**config.mk**
```make
export PLATFORM = ihp-sg13g2
export DESIGN_NAME = cpu_gen2_flat
export DESIGN_NICKNAME = d
export VERILOG_FILES = /design/src/rtl/cpu_gen2_if.sv /design/src/rtl/cpu_gen2.sv /design/src/flat_wrapper.sv
export SDC_FILE = /design/constraint.sdc
export NUM_CORES = 1
export LEC_CHECK = 0
export BUFFER_PORTS_ARGS = -buffer_cell sg13g2_buf_2
export CAP_MARGIN = 20
export CORE_UTILIZATION = 60
export DETAILED_ROUTE_END_ITERATION = 6
export PLACE_DENSITY = 0.81
export SKIP_CTS_REPAIR_TIMING = 1
export SLEW_MARGIN = 0
export SYNTH_ARGS = -nofsm -noshare
export SYNTH_HDL_FRONTEND = slang
export SYNTH_SLANG_ARGS = --single-unit
export TNS_END_PERCENT = 1
```
**constraint.sdc**
```tcl
create_clock -name clk -period 5.25 [get_ports clk]
set_input_delay 0.2625 -clock clk [delete_from_list [all_inputs] [get_ports clk]]
set_output_delay 0.2625 -clock clk [all_outputs]
set_load 0.005 [all_outputs]
```
**src/rtl/cpu_gen2_if.sv**
```systemverilog
// Memory-side bus of the cpu_gen2 core: synchronous instruction RAM port plus
// the req/ack data RAM port. master = core side, slave = memory side.
interface cpu_gen2_if #(
  parameter int W_DATA  = 8,
  parameter int W_IADDR = 8,
  parameter int W_DADDR = 8
);
  logic [W_IADDR-1:0]  iram_addr;
  logic [W_DATA+7:0]   iram_dout;
  logic                dram_req;
  logic                dram_we;
  logic [W_DADDR-1:0]  dram_addr;
  logic [W_DATA-1:0]   dram_wdata;
  logic [W_DATA-1:0]   dram_rdata;
  logic                dram_ack;

  modport master (
    output iram_addr, dram_req, dram_we, dram_addr, dram_wdata,
    input  iram_dout, dram_rdata, dram_ack
  );

  modport slave (
    input  iram_addr, dram_req, dram_we, dram_addr, dram_wdata,
    output iram_dout, dram_rdata, dram_ack
  );
endinterface

```
**src/rtl/cpu_gen2.sv**
```systemverilog
// Parametrised accumulator CPU with Harvard IRAM/DRAM, return stack and sticky FAULT.
// Define CPU_GEN2_MUL_EN to build the multiplier; otherwise opcode 3 is illegal.
module cpu_gen2 #(
  parameter int W_DATA      = 8,
  parameter int NUM_GPR     = 8,
  parameter int W_IADDR     = 8,
  parameter int W_DADDR     = 8,
  parameter int STACK_DEPTH = 4
) (
  input  logic      clk,
  input  logic      rst,
  input  logic      start,
  output logic      idle,
  output logic      fault,
  cpu_gen2_if.master bus
);
  localparam int NREG = 4 + NUM_GPR;
  localparam int W_SP = $clog2(STACK_DEPTH + 1);

  localparam logic [7:0] OP_END = 8'd0,  OP_ADD = 8'd1,  OP_SUB = 8'd2,  OP_MUL = 8'd3;
  localparam logic [7:0] OP_DV2 = 8'd4,  OP_NOT = 8'd5,  OP_LDC = 8'd6,  OP_LDM = 8'd7;
  localparam logic [7:0] OP_MVA = 8'd8,  OP_MVR = 8'd9,  OP_STM = 8'd10, OP_JMZ = 8'd11;
  localparam logic [7:0] OP_JMN = 8'd12, OP_JMP = 8'd13, OP_CALL = 8'd14, OP_RET = 8'd15;

  typedef enum logic [2:0] {S_IDLE, S_FETCH, S_EXEC, S_MEM, S_FAULT} state_t;

  state_t              state_reg, state_next;
  logic [W_IADDR-1:0]  pc_reg, pc_next;
  logic [W_DATA-1:0]   ac_reg, ac_next;
  logic [W_DATA-1:0]   din_reg, din_next;
  logic [W_DATA-1:0]   adr_reg, adr_next;
  logic [W_SP-1:0]     sp_reg, sp_next;
  logic                we_reg, we_next;
  logic [W_DATA-1:0]   gpr_reg [NUM_GPR];
  logic [W_IADDR-1:0]  stack_reg [STACK_DEPTH];
  logic [NUM_GPR-1:0]  gpr_we;
  logic [STACK_DEPTH-1:0] stack_we;
  logic                gpr_wr, stack_wr;

  logic [7:0]          opc;
  logic [W_DATA-1:0]   opr;
  logic [W_IADDR-1:0]  target, ret_addr;
  logic [W_DATA-1:0]   rval, dv2_sum, dv2_val;
  logic                opr_ok, illegal;

  assign opc     = bus.iram_dout[7:0];
  assign opr     = bus.iram_dout[W_DATA+7:8];
  assign target  = opr[W_IADDR-1:0];
  assign opr_ok  = (32'(opr) < NREG);
  // Bias negatives by +1 before the arithmetic shift so division truncates toward zero.
  assign dv2_sum = rval + {{(W_DATA-1){1'b0}}, rval[W_DATA-1]};
  assign dv2_val = $signed(dv2_sum) >>> 1;

  always_comb begin
    rval = '0;
    case (opr)
      W_DATA'(0): rval = ac_reg;
      W_DATA'(1): rval = din_reg;
      W_DATA'(2): rval = opr;
      W_DATA'(3): rval = adr_reg;
      default: begin
        for (int i = 0; i < NUM_GPR; i++)
          if (opr == W_DATA'(i + 4)) rval = gpr_reg[i];
      end
    endcase
  end

  always_comb begin
    ret_addr = '0;
    for (int i = 0; i < STACK_DEPTH; i++)
      if (sp_reg - W_SP'(1) == W_SP'(i)) ret_addr = stack_reg[i];
  end

  always_comb begin
    illegal = 1'b0;
    case (opc)
      OP_ADD, OP_SUB, OP_DV2, OP_NOT, OP_MVA: illegal = !opr_ok;
`ifdef CPU_GEN2_MUL_EN
      OP_MUL:  illegal = !opr_ok;
`endif
      OP_MVR:  illegal = !opr_ok || (opr < W_DATA'(3));
      OP_CALL: illegal = (sp_reg == W_SP'(STACK_DEPTH));
      OP_RET:  illegal = (sp_reg == '0);
      OP_END, OP_LDC, OP_LDM, OP_STM, OP_JMZ, OP_JMN, OP_JMP: illegal = 1'b0;
      default: illegal = 1'b1;
    endcase
  end

  always_comb begin
    state_next = state_reg;
    pc_next    = pc_reg;
    ac_next    = ac_reg;
    din_next   = din_reg;
    adr_next   = adr_reg;
    sp_next    = sp_reg;
    we_next    = we_reg;
    gpr_wr     = 1'b0;
    stack_wr   = 1'b0;
    case (state_reg)
      S_IDLE:  if (start) state_next = S_FETCH;
      S_FETCH: state_next = S_EXEC;
      S_EXEC: begin
        if (illegal) begin
          state_next = S_FAULT;
        end else begin
          state_next = S_FETCH;
          pc_next    = pc_reg + W_IADDR'(1);
          case (opc)
            OP_END: begin pc_next = '0; state_next = S_IDLE; end
            OP_ADD: ac_next = ac_reg + rval;
            OP_SUB: ac_next = ac_reg - rval;
`ifdef CPU_GEN2_MUL_EN
            OP_MUL: ac_next = ac_reg * rval;
`endif
            OP_DV2: ac_next = dv2_val;
            OP_NOT: ac_next = ~rval;
            OP_LDC: ac_next = opr;
            OP_MVA: ac_next = rval;
            OP_MVR: begin
              if (opr == W_DATA'(3)) adr_next = ac_reg;
              else gpr_wr = 1'b1;
            end
            OP_LDM, OP_STM: begin
              pc_next    = pc_reg;
              we_next    = (opc == OP_STM);
              state_next = S_MEM;
            end
            OP_JMZ: if (ac_reg == '0) pc_next = target;
            OP_JMN: if (ac_reg[W_DATA-1]) pc_next = target;
            OP_JMP: pc_next = target;
            OP_CALL: begin
              stack_wr = 1'b1;
              sp_next  = sp_reg + W_SP'(1);
              pc_next  = target;
            end
            OP_RET: begin
              sp_next = sp_reg - W_SP'(1);
              pc_next = ret_addr;
            end
            default: ;
          endcase
        end
      end
      S_MEM: begin
        if (bus.dram_ack) begin
          if (!we_reg) din_next = bus.dram_rdata;
          pc_next    = pc_reg + W_IADDR'(1);
          state_next = S_FETCH;
        end
      end
      S_FAULT: state_next = S_FAULT;
      default: state_next = S_IDLE;
    endcase
  end

  genvar gi;
  generate
    for (gi = 0; gi < NUM_GPR; gi++) begin : g_gpr_we
      assign gpr_we[gi] = gpr_wr && (opr == W_DATA'(gi + 4));
    end
    for (gi = 0; gi < STACK_DEPTH; gi++) begin : g_stack_we
      assign stack_we[gi] = stack_wr && (sp_reg == W_SP'(gi));
    end
  endgenerate

  always_ff @(posedge clk) begin
    if (rst) begin
      state_reg <= S_IDLE;
      pc_reg    <= '0;
      ac_reg    <= '0;
      din_reg   <= '0;
      adr_reg   <= '0;
      sp_reg    <= '0;
      we_reg    <= 1'b0;
      for (int i = 0; i < NUM_GPR; i++) gpr_reg[i] <= '0;
      for (int i = 0; i < STACK_DEPTH; i++) stack_reg[i] <= '0;
    end else begin
      state_reg <= state_next;
      pc_reg    <= pc_next;
      ac_reg    <= ac_next;
      din_reg   <= din_next;
      adr_reg   <= adr_next;
      sp_reg    <= sp_next;
      we_reg    <= we_next;
      for (int i = 0; i < NUM_GPR; i++)
        if (gpr_we[i]) gpr_reg[i] <= ac_reg;
      for (int i = 0; i < STACK_DEPTH; i++)
        if (stack_we[i]) stack_reg[i] <= pc_reg + W_IADDR'(1);
    end
  end

  assign idle           = (state_reg == S_IDLE);
  assign fault          = (state_reg == S_FAULT);
  assign bus.iram_addr  = pc_reg;
  assign bus.dram_req   = (state_reg == S_MEM);
  assign bus.dram_we    = we_reg;
  assign bus.dram_addr  = adr_reg[W_DADDR-1:0];
  assign bus.dram_wdata = ac_reg;
endmodule

```
**src/flat_wrapper.sv**
```systemverilog
// flat-port wrapper written by rule: the top's interface ports become plain ports
module cpu_gen2_flat 
#(
  parameter int W_DATA      = 8,
  parameter int NUM_GPR     = 8,
  parameter int W_IADDR     = 8,
  parameter int W_DADDR     = 8,
  parameter int STACK_DEPTH = 4
)
  (clk, rst, start, idle, fault, bus_iram_addr, bus_dram_req, bus_dram_we, bus_dram_addr, bus_dram_wdata, bus_iram_dout, bus_dram_rdata, bus_dram_ack);
  cpu_gen2_if #(.W_DATA(W_DATA), .W_IADDR(W_IADDR), .W_DADDR(W_DADDR)) bus_i ();
  input  logic clk;
  input  logic rst;
  input  logic start;
  output logic idle;
  output logic fault;
  output wire logic [$bits(bus_i.iram_addr)-1:0] bus_iram_addr;
  output wire logic [$bits(bus_i.dram_req)-1:0] bus_dram_req;
  output wire logic [$bits(bus_i.dram_we)-1:0] bus_dram_we;
  output wire logic [$bits(bus_i.dram_addr)-1:0] bus_dram_addr;
  output wire logic [$bits(bus_i.dram_wdata)-1:0] bus_dram_wdata;
  input wire logic [$bits(bus_i.iram_dout)-1:0] bus_iram_dout;
  input wire logic [$bits(bus_i.dram_rdata)-1:0] bus_dram_rdata;
  input wire logic [$bits(bus_i.dram_ack)-1:0] bus_dram_ack;
  assign bus_iram_addr = bus_i.iram_addr;
  assign bus_dram_req = bus_i.dram_req;
  assign bus_dram_we = bus_i.dram_we;
  assign bus_dram_addr = bus_i.dram_addr;
  assign bus_dram_wdata = bus_i.dram_wdata;
  assign bus_i.iram_dout = bus_iram_dout;
  assign bus_i.dram_rdata = bus_dram_rdata;
  assign bus_i.dram_ack = bus_dram_ack;
  cpu_gen2 #(.W_DATA(W_DATA), .NUM_GPR(NUM_GPR), .W_IADDR(W_IADDR), .W_DADDR(W_DADDR), .STACK_DEPTH(STACK_DEPTH)) u_core (.clk(clk), .rst(rst), .start(start), .idle(idle), .fault(fault), .bus(bus_i));
endmodule
```
**ihp-sg13g2_excerpts/config.mk**
```make
# Some lines of ihp-sg13g2/config.mk
# The design's config.mk overrides what is set with ?=.
export DONT_USE_CELLS += \
sg13g2_lgcp_1 \
sg13g2_sighold \
sg13g2_slgcp_1 \
sg13g2_dfrbp_2
export MIN_ROUTING_LAYER    ?= Metal2
export MAX_ROUTING_LAYER    ?= Metal5
```
**ihp-sg13g2_excerpts/tech.lef**
```lef
# Some lines of ihp-sg13g2/lef/sg13g2_tech.lef
LAYER Metal2
  TYPE ROUTING ;
  DIRECTION VERTICAL ;
  PITCH 0.48 ;
  WIDTH 0.20 ;
END Metal2
LAYER Metal3
  TYPE ROUTING ;
  DIRECTION HORIZONTAL ;
  PITCH 0.42 ;
  WIDTH 0.20 ;
END Metal3
LAYER Metal4
  TYPE ROUTING ;
  DIRECTION VERTICAL ;
  PITCH 0.48 ;
  WIDTH 0.20 ;
END Metal4
LAYER Metal5
  TYPE ROUTING ;
  DIRECTION HORIZONTAL ;
  PITCH 0.42 ;
  WIDTH 0.20 ;
END Metal5
# Some lines of ihp-sg13g2/lef/sg13g2_stdcell.lef
SITE CoreSite
  CLASS CORE ;
  SIZE 0.48 BY 3.78 ;
END CoreSite
```
**ihp-sg13g2_excerpts/setRC.tcl**
```tcl
# Some lines of ihp-sg13g2/setRC.tcl
# kohm/um and pF/um, for estimates until the routed wires are extracted.
set_layer_rc -layer Metal2 -resistance 2.53519E-03 -capacitance 1.69121E-04
set_layer_rc -layer Metal3 -resistance 1.54329E-03 -capacitance 1.82832E-04
set_layer_rc -layer Metal4 -resistance 6.31424E-04 -capacitance 1.66454E-04
set_layer_rc -layer Metal5 -resistance 6.84051E-04 -capacitance 8.57431E-05
set_wire_rc -signal -resistance 2.07259E-03 -capacitance 1.73072E-04
set_wire_rc -clock -resistance 2.48603E-03 -capacitance 1.44812E-04
```
**ihp-sg13g2_excerpts/cells.lib**
```liberty
/* Parts of the Liberty data used for synthesis and timing (excerpt, values as in the source).
   Cells: for some kinds of gate, the type with the most instances after synthesis. It also covers
   part of the worst setup path after layout. Delay tables are given for some arcs of that path.
   Everything else is left out. */
/* ihp-sg13g2/lib/sg13g2_stdcell_typ_1p20V_25C.lib */
library (sg13g2_stdcell_typ_1p20V_25C) {
  delay_model : table_lookup;
  capacitive_load_unit (1,pf);
  leakage_power_unit : "1pW";
  time_unit : "1ns";
  voltage_unit : "1V";
  input_threshold_pct_fall : 50;
  input_threshold_pct_rise : 50;
  nom_temperature : 25;
  nom_voltage : 1.2;
  output_threshold_pct_fall : 50;
  output_threshold_pct_rise : 50;
  slew_lower_threshold_pct_fall : 20;
  slew_lower_threshold_pct_rise : 20;
  slew_upper_threshold_pct_fall : 80;
  slew_upper_threshold_pct_rise : 80;
  operating_conditions (sg13g2_stdcell_typ_1p20V_25C) {
    process : 1;
    temperature : 25;
    voltage : 1.2;
  }
  lu_table_template (TIMING_DELAY_7x7ds1) {
    variable_1 : input_net_transition;
    variable_2 : total_output_net_capacitance;
  }
  cell (sg13g2_a21oi_1) {
    area : 9.072;
    cell_leakage_power : 114.477;
    pin (Y) {
      direction : "output";
      function : "!((A1*A2)+B1)";
    }
    pin (A1) {
      direction : "input";
      capacitance : 0.00301392;
    }
    pin (A2) {
      direction : "input";
      capacitance : 0.00304949;
    }
    pin (B1) {
      direction : "input";
      capacitance : 0.00287829;
    }
  }
  cell (sg13g2_and2_1) {
    area : 9.072;
    pin (X) {
      direction : "output";
      function : "(A*B)";
      timing () {
        related_pin : "B";
        timing_sense : positive_unate;
        timing_type : combinational;
        cell_rise (TIMING_DELAY_7x7ds1) {
          index_1 ("0.0186, 0.0966, 0.174, 0.3294, 0.6408, 1.263, 2.5074");
          index_2 ("0.001, 0.0234, 0.039, 0.0648, 0.108, 0.18, 0.3");
          values ( \
            "0.0708644, 0.139707, 0.183297, 0.254913, 0.374553, 0.573992, 0.906072", \
            "0.101782, 0.171414, 0.21506, 0.286705, 0.406499, 0.60576, 0.938076", \
            "0.12286, 0.19369, 0.237393, 0.309169, 0.428788, 0.628273, 0.960245", \
            "0.153264, 0.226618, 0.270243, 0.341977, 0.461873, 0.661303, 0.993491", \
            "0.194895, 0.275986, 0.319144, 0.390797, 0.510158, 0.709518, 1.04161", \
            "0.249501, 0.343695, 0.388548, 0.460117, 0.57928, 0.778562, 1.11102", \
            "0.321032, 0.436225, 0.485923, 0.559083, 0.679413, 0.879465, 1.2122" \
          );
        }
      }
    }
    pin (A) {
      direction : "input";
      capacitance : 0.00254256;
    }
    pin (B) {
      direction : "input";
      capacitance : 0.00253612;
    }
  }
  cell (sg13g2_buf_2) {
    area : 9.072;
    pin (X) {
      direction : "output";
      function : "A";
      timing () {
        related_pin : "A";
        timing_sense : positive_unate;
        timing_type : combinational;
        cell_rise (TIMING_DELAY_7x7ds1) {
          index_1 ("0.0186, 0.0966, 0.174, 0.3294, 0.6408, 1.263, 2.5074");
          index_2 ("0.001, 0.0468, 0.078, 0.1296, 0.216, 0.36, 0.6");
          values ( \
            "0.0560683, 0.126202, 0.169967, 0.241918, 0.362315, 0.562233, 0.895548", \
            "0.0935084, 0.164723, 0.20844, 0.280341, 0.400506, 0.601202, 0.934418", \
            "0.117733, 0.190429, 0.234213, 0.306203, 0.42641, 0.626761, 0.960431", \
            "0.152792, 0.229717, 0.272788, 0.344359, 0.46425, 0.664215, 0.997503", \
            "0.200937, 0.287749, 0.330368, 0.401223, 0.520785, 0.719891, 1.05289", \
            "0.26609, 0.368462, 0.411913, 0.48229, 0.601108, 0.800279, 1.13212", \
            "0.354724, 0.48041, 0.528316, 0.600564, 0.719995, 0.917843, 1.24889" \
          );
        }
      }
    }
    pin (A) {
      direction : "input";
      capacitance : 0.00261926;
    }
  }
  cell (sg13g2_dfrbpq_1) {
    area : 48.9888;
    cell_leakage_power : 510.516;
    pin (Q) {
      direction : "output";
      function : "IQ";
    }
    pin (CLK) {
      direction : "input";
      capacitance : 0.00276968;
    }
    pin (D) {
      direction : "input";
      capacitance : 0.00141962;
    }
    pin (RESET_B) {
      direction : "input";
      capacitance : 0.00508666;
    }
    ff (IQ,IQN) {
      clear : "RESET_B'";
      clocked_on : "CLK";
      next_state : "D";
    }
  }
  cell (sg13g2_nand2_1) {
    area : 7.2576;
    cell_leakage_power : 81.2456;
    pin (Y) {
      direction : "output";
      function : "!(A*B)";
    }
    pin (A) {
      direction : "input";
      capacitance : 0.00288593;
    }
    pin (B) {
      direction : "input";
      capacitance : 0.00297812;
    }
  }
  cell (sg13g2_nor2b_1) {
    area : 9.072;
    pin (Y) {
      direction : "output";
      function : "!(A+!B_N)";
      timing () {
        related_pin : "A";
        timing_sense : negative_unate;
        timing_type : combinational;
        cell_rise (TIMING_DELAY_7x7ds1) {
          index_1 ("0.0186, 0.0966, 0.174, 0.3294, 0.6408, 1.263, 2.5074");
          index_2 ("0.001, 0.0234, 0.039, 0.0648, 0.108, 0.18, 0.3");
          values ( \
            "0.035322, 0.168088, 0.258256, 0.406608, 0.655046, 1.06863, 1.75833", \
            "0.0582541, 0.20336, 0.293643, 0.442558, 0.691437, 1.1055, 1.79641", \
            "0.0706163, 0.236802, 0.328509, 0.477004, 0.725775, 1.13966, 1.83025", \
            "0.0874777, 0.29499, 0.396034, 0.549591, 0.798989, 1.21307, 1.90281", \
            "0.110197, 0.382883, 0.507566, 0.682776, 0.945476, 1.363, 2.05223", \
            "0.139934, 0.503086, 0.664438, 0.88547, 1.19399, 1.64713, 2.34657", \
            "0.178388, 0.659803, 0.878622, 1.17002, 1.56731, 2.11396, 2.89765" \
          );
        }
      }
    }
    pin (A) {
      direction : "input";
      capacitance : 0.00292348;
    }
    pin (B_N) {
      direction : "input";
      capacitance : 0.00226593;
    }
  }
  cell (sg13g2_o21ai_1) {
    area : 9.072;
    cell_leakage_power : 126.64;
    pin (Y) {
      direction : "output";
      function : "!((A1+A2)*B1)";
    }
    pin (A1) {
      direction : "input";
      capacitance : 0.00337155;
    }
    pin (A2) {
      direction : "input";
      capacitance : 0.0033406;
    }
    pin (B1) {
      direction : "input";
      capacitance : 0.00320963;
    }
  }
}
```
---- Word-level counts from Yosys, hierarchy flattened ----
Memories as Yosys holds them, arrays and structs flattened.
Index checks and enable logic that the tools add are counted.
word-level totals
  input bits .............................. 28
  output and inout bits ................... 28
  memories kept ........................... 2
  word-level logic and storage cells ...... 190
  register bits ........................... 39
  memory bits (writable) .................. 96
memory list
  name              depth  width  read ports  clocked after memory_dff  write ports  line            text
  u_core.gpr_reg    8      8      8           0                         8            cpu_gen2.sv:34  logic [W_DATA-1:0] gpr_reg [NUM_GPR];
  u_core.stack_reg  4      8      4           0                         4            cpu_gen2.sv:35  logic [W_IADDR-1:0] stack_reg [STACK_DEPTH];
operators by class
  order comparisons ....................... 2
  reduce and logical (&&, ||, !) cells .... 34
  $add $sub $neg .......................... 6
  multiplexer cells ....................... 84
  equal/unequal tests ..................... 40
  bitwise operators ....................... 15
operator list
  cell                                                        count
  2-to-1 mux 8 bit                                            28
  equality test 8 x 4 -> 1 bit, second input constant         12
  case mux 8 bit (6 select lines)                             2
  equality test 8 x 3 -> 1 bit, second input constant         8
  2-to-1 mux 1 bit                                            45
  case mux 8 bit (4 select lines)                             1
  equality test 8 x 2 -> 1 bit, second input constant         3
  logical NOT 8 bit                                           3
  equality test 3 x 2 -> 1 bit, second input constant         6
  equality test 8 x 1 -> 1 bit, second input constant         2
  case mux 8 bit (2 select lines)                             1
  case mux 3 bit (5 select lines)                             1
  logical AND 1 bit                                           12
  bitwise OR 1 bit                                            12
  AND reduction 3 bit                                         4
  equality test 3 x 1 -> 1 bit, second input constant         3
  logical NOT 3 bit                                           3
  2-to-1 mux 3 bit                                            3
  adder 8 x 1 -> 8 bit                                        1
  adder 8 x 1 -> 8 bit, second input constant                 1
  adder 8 bit                                                 1
  less-than comparator 8 x 2 -> 1 bit, second input constant  1
  less-than comparator 8 x 4 -> 1 bit, second input constant  1
  inverter 8 bit                                              1
  19 further kinds                                            26

---- Longest topological paths before layout ----
  depth in word-level cells ............... 12
  gate-level depth with buffers ........... 16
  gate-level depth less buffers ........... 12

---- Least setup slack after synthesis ----
Ideal clock, no wire load.
  kind .................................... input to register
  start point ............................. input bus_iram_dout[13]
  end point ............................... register u_core.ac_reg[7], in the netlist u_core.bus.dram_wdata[7]
  data required time ...................... 5.127 ns
  slack ................................... 3.093 ns
  data arrival time ....................... 2.034 ns
  stages on the path ...................... 15
  library setup time ...................... 0.123 ns
  path buffers ............................ 3
  cells stage by stage .................... nor4_2 buf_8 nand3_1 mux4_1 and3_1 buf_8 a21oi_1 mux2_1 a221oi_1 buf_4 nor3_1 nor4_2 o21ai_1 a21o_1 nand4_1
between the ends
  word-level cells in the longest chain between the ends .. 12
  elaborated cells between the ends (all ways) .. 33
  those cells by class .................... 3 x add/sub; 2 x order compare; 11 x eq/ne; 11 x mux; 2 x bitwise; 4 x reduce/logical
RTL lines
  item                                          line                text
  start, declared                               flat_wrapper.sv:22  input wire logic [$bits(bus_i.iram_dout)-1:0] bus_iram_dout;
  equality test 8 x 3 -> 1 bit                  cpu_gen2.sv:63      if (opr == W_DATA'(i + 4)) rval = gpr_reg[i];
  2-to-1 mux 8 bit (8 in a row)                 cpu_gen2.sv:63
  case mux 8 bit (4 select lines)               cpu_gen2.sv:56      case (opr)
  adder 8 x 1 -> 8 bit (tied with other cells)  cpu_gen2.sv:51      assign dv2_sum = rval + {{(W_DATA-1){1'b0}}, rval[W_DATA-1]};
  case mux 8 bit (6 select lines)               cpu_gen2.sv:108     case (opc)
  end signal, assigned                          cpu_gen2.sv:180     ac_reg <= ac_next;
  end, declared                                 cpu_gen2.sv:29      logic [W_DATA-1:0] ac_reg, ac_next;
Parallel ways exist; a longest one is shown, timed or not.
A chain may end at the register's enable or synchronous reset.

---- The excerpt's cells in the synthesized netlist ----
instances and area
  library cell                   count  total area (sq um)
  nand2_1                        238    1727.3
  dfrbpq_1                       135    6613.5
  a21oi_1                        115    1043.3
  o21ai_1                        89     807.4
  nor2b_1                        29     263.1
  and2_1                         27     244.9
  buf_2                          17     154.2
  types not in the excerpt (30)  411    4641.8
  all cells                      1061   15495.5

---- Cell delays on the worst setup path of the routed design ----
Loads are pin plus wire capacitance. Wire resistance can move a delay away from a plain table lookup.
launch
  kind .................................... input to register
  input arrival ........................... 0.2625 ns
arc by arc
  library cell  arc      transitions   wire delay to the input (ns)  slew at the input (ns)  fanout  output load (pF)  arc delay (ns)  arrival at the output (ns)
  buf_2         A to X   rise to rise  0.0001                        0.0002                  8       0.0520            0.1235          0.3861
  buf_1         A to X   rise to rise  0.0017                        0.1121                  7       0.0409            0.2021          0.5898
  buf_1         A to X   rise to rise  0.0004                        0.1716                  7       0.0280            0.1828          0.7730
  buf_1         A to X   rise to rise  0.0002                        0.1207                  5       0.0314            0.1778          0.9511
  nand2_2       B to Y   rise to fall  0.0007                        0.1339                  4       0.0361            0.1567          1.1084
  and4_1        D to X   fall to fall  0.0001                        0.1551                  1       0.0129            0.1693          1.2779
  o21ai_1       A1 to Y  fall to rise  0.0003                        0.0540                  1       0.0041            0.1016          1.3798
  nand4_1       B to Y   rise to fall  0.0000                        0.0805                  3       0.0187            0.2361          1.6159
  nor4_2        D to Y   fall to rise  0.0003                        0.2357                  5       0.0244            0.2679          1.8840
  nand3b_1      B to Y   rise to fall  0.0005                        0.2713                  3       0.0228            0.2851          2.1696
  nor2b_1       A to Y   fall to rise  0.0007                        0.2347                  4       0.0223            0.2506          2.4210
  and2_1        B to X   rise to rise  0.0002                        0.2347                  6       0.0354            0.2400          2.6612
  and2_1        A to X   rise to rise  0.0003                        0.1516                  8       0.0467            0.2484          2.9100
  nand2_1       B to Y   rise to fall  0.0011                        0.1961                  1       0.0052            0.1003          3.0113
  a21oi_1       A2 to Y  fall to rise  0.0000                        0.0760                  1       0.0080            0.1176          3.1290
end of the path
  data arrival time ....................... 3.1291 ns
  data required time ...................... 5.4750 ns
  slack ................................... 2.3460 ns

==> impl.org <==
** Status
- The run finished, with violations left.
- The checks that failed: fanout limit.

** Placement
- Buffers placed on the I/O ports in this run total 55.
- Final estimated routing congestion in global placement :: 0.551
- In this run, placement finished with an instance count of 1226.
- Sum of net half-perimeters after detailed placement :: 26.6 mm

** Yosys
- XOR/XNOR share of the synthesized area :: 2.62%
- Summing the areas of all and, or, nand and nor instances in the mapped netlist gives 26.4% of the synthesized area.
- Counting flops and latches in the post-synthesis netlist gives 135.
- Multiplexer share of the synthesized area :: 4.38%
- Mean area per synthesized cell :: 14.6 sq um
- Summing the areas of all compound-gate instances in the mapped netlist gives 17.1% of the synthesized area.
- Post-synthesis sequential area ratio :: 42.7%
- Dominant combinational cell family by area after synthesis :: simple AND/OR/NAND/NOR gates
- Unique masters post-synth :: 37
- The synthesized design spends more area on one cell type than any other, namely dfrbpq_1.
- In the synthesized netlist the dominant register cell turns out to be dfrbpq_1.
- Number of instances in the synthesized netlist :: 1061
- Netlist area before placement :: 15500 sq um
- YS warnings :: 1
- Ranked by total cell area, the synthesized netlist is headed by dfrbpq_1 43%, nand2_1 11%, a21oi_1 6.7%.
- Proportion of netlist area held by the largest area contributor :: 42.7%

** Timing
- At the pin with the least slew margin, the transition time is 0.674 ns.
- Final-layout worst hold slack :: 0.0664 ns
- The worst path uses 55.3% of the clock period.
- Accumulated negative setup slack :: 0 ns
- Number of max-fanout violations in the final report :: 1
- Worst max-slew margin expressed relative to the limit :: 73.1%
- Tmin final :: 2.90 ns
- Derived from the worst setup path, the maximum achievable clock frequency is 344 MHz.
- Max-slew violation total from the final report :: 0
- Final Hold Fails :: 0
- Setup repair after global routing left no endpoint under its margin.
- Across the routed clock network, the largest skew measured is 0.00989 ns.
- Setup violations remaining at the end of the flow were counted as 0.

** Layout
- Antenna diode count :: 0
- Finished Layout Cells :: 1282
- Number of filler instances in the final layout :: 1211
- The multi-input combinational cells in the finished layout cover a total of 7820 sq um.
- Sequential cell area :: 6610 sq um
- Number of flip-flops in the largest register :: 64
- Area overhead of the layout relative to synthesis :: 16.6%
- Share of layout cells above drive strength 1 :: 10.1%
- Fin nets :: 1305

** Floorplanning
- Initial core utilization :: 60.9%
- The die is 196 microns tall.
- Floorplan die width :: 196 microns
- Row count :: 42
- Standard cell core area :: 25500 sq um
- 56 I/O pins were placed.
- Die Area :: 38300 sq um
- The flow inserted 0 tap cells.

** Global routing
- First-pass GRT wire length :: 54.8 mm
- For this run, the total global-route usage over all layers was measured as 12.3%.
- Entering global routing, the biggest net connects 17 pins.
- Summed over all layers, the global routing overflow is 0.
- Via count of the first global-routing pass :: 8012
- The initial antenna violation count came to 0.

** Pwr
- For this design the ratio of total power to cell area is 155 nW/um^2.
- Summed over all cells, the static leakage comes to 557 nW.
- IR analysis of the VDD net gives a maximum drop of 5070 uV.

** Drt
- Wire segments on Metal4 add up to 2.66 mm in the final route.
- DR pass1 iterations :: 5
- For this block, the via count after detailed routing is 8383.
- After detailed routing, the number of remaining DRC violations is 0.
- The detailed router put a total of 16.8 mm of wire on Metal2.
- After the first detailed-routing iteration, the DRC count stood at 577.
- Summed over all layers, the routed wires come to 35.5 mm.
- Drt wl/cell :: 27.7 microns
- Detailed routing placed a total of 16.0 mm of wire on Metal3.
- In this run the remaining antenna-violating nets after routing total 0.
- Drt via density :: 6.54

** Flow run
- Across the run, the number of max-cap violations was 0.

** Critical path
- Most frequent cell on the critical path :: buf_1
- For the worst setup path, the data required time is 5.48 ns.
- Maximum net fanout on the critical path :: 8
- Critical path class :: in2reg
- Critical path cell sequence :: buf_2, buf_1, buf_1, buf_1, nand2_2, and4_1, o21ai_1, nand4_1, nor4_2, nand3b_1, nor2b_1, and2_1, and2_1, nand2_1, a21oi_1
- STA puts the critical path data arrival time at 3.13 ns.
- Length in cells of the worst reg-to-reg path :: 12
- Critical path's largest stage delay :: 0.29 ns
- Register-to-register setup slack :: 2.76 ns
- For this design, the slowest cell found on the critical path is nand3b_1.
- STA classifies the critical path startpoint as an input pin.
- Element type at the critical path end :: flop

** Clocking
- TritonCTS built the clock tree.
- Clock tree synthesis found a total of 135 sinks.
- Clock-pin slew was measured on the worst setup and hold paths at 0.02 ns.
- Clock tree synthesis inserted a total of 49 buffers.
- The cell sitting at the root of the clock tree is a buf_8.
- Longest Clk Path Bufs :: 3
- For the worst-skew pair, the clock arrives at the later sink with an insertion delay of 0.37 ns.
- Htree depth :: 5

** Hold path
- In this run the worst hold path is classified as in2reg.
- Counting instances, the worst hold path has a depth of 3.
where the power goes:
part	total (W)	switching, W	internal, W
registers	0.00140	0.00000260	0.00140
clock network	0.00129	0.000382	0.000906
logic	0.000113	0.0000751	0.0000378
total	0.00280	0.000459	0.00234
stage by stage:
stage	area (sq um)	utilization, %	total power (W)	setup WS (ns)
6_report	18100	71.0	0.00280	2.35
5_1_grt	18100	71.0	0.00287	2.22
4_1_cts	18100	71.0	0.00280	2.47
3_5_place_dp	16500	64.9	0.00152	2.11
3_3_place_gp	16500	64.9	0.00152	2.14
2_1_floorplan	16500	-	0.00150	3.09
synthesized netlist by cell type (all sizes together), types with 4 or more instances:
library cell,instances
nand2,252
dfrbpq,135
a21oi,116
buf,97
o21ai,89
nor2,57
nand3,34
a22oi,33
mux2,29
nor2b,29
and2,27
a221oi,22
nand4,20
xnor2,19
inv,16
nand2b,14
nor3,13
nand3b,10
xor2,9
a21o,8
and3,7
nor4,7
or2,6
mux4,4
critical path: cells and delay by family:
kind | cells | cell delay [ns]
AOI/OAI and AO/OA | 2 | 0.22
buffers and inverters | 4 | 0.68
and+or+nand+nor | 9 | 1.97
cell type report:
type | instances | area share, %
inverters | 16 | 0.482
flip-flops and latches | 135 | 36.6
tie cells | 135 | 5.42
repair buffers | 128 | 5.69
clock buffers | 49 | 8.32
multi-input cells | 812 | 43.3
clock inverters | 7 | 0.211
cell usage in the layout, fill, tap and decap left out, types with 4 or more instances in the layout:
cell type  count
mux4_1         4
a221oi_1      22
nand2_2       14
a21oi_1      115
nand2b_1      14
a22oi_1       33
buf_2         55
nor2_2         6
xnor2_1       19
nor4_1         4
nand4_1       20
and2_1        27
buf_16        16
buf_1         73
nand3b_1      10
inv_1         23
nor2b_1       29
tiehi        135
a21o_1         8
and3_1         7
buf_8         33
mux2_1        29
dfrbpq_1     135
nand2_1      238
or2_1          6
nor2_1        51
o21ai_1       89
nand3_1       34
xor2_1         9
nor3_1        11
kinds of logic after synthesis:
group,after synthesis
xor+xnor,28
mux,33
buf+inv,113
other cells,1
compound gates,268
simple gates,483
flops,135
layer usage:
layer   part of all wire (%)  up-vias  global-route usage, %
Metal5                  0.27        -                      0
Metal4                   7.5       20                  0.753
Metal3                    45      456                   19.5
Metal2                    47     3836                   30.1
Metal1                     -     4071                      -
final timing paths:
kind                                from                  endpoint
setup reg to reg   u_core.gpr_reg[0][10]  u_core.bus.dram_wdata[7]
setup / recovery        bus_iram_dout[8]      u_core.gpr_reg[1][0]
hold reg to reg   u_core.stack_reg[0][5]    u_core.stack_reg[0][5]
hold / removal         bus_dram_rdata[0]         u_core.din_reg[0]
Power figures use the tool's default switching activity.
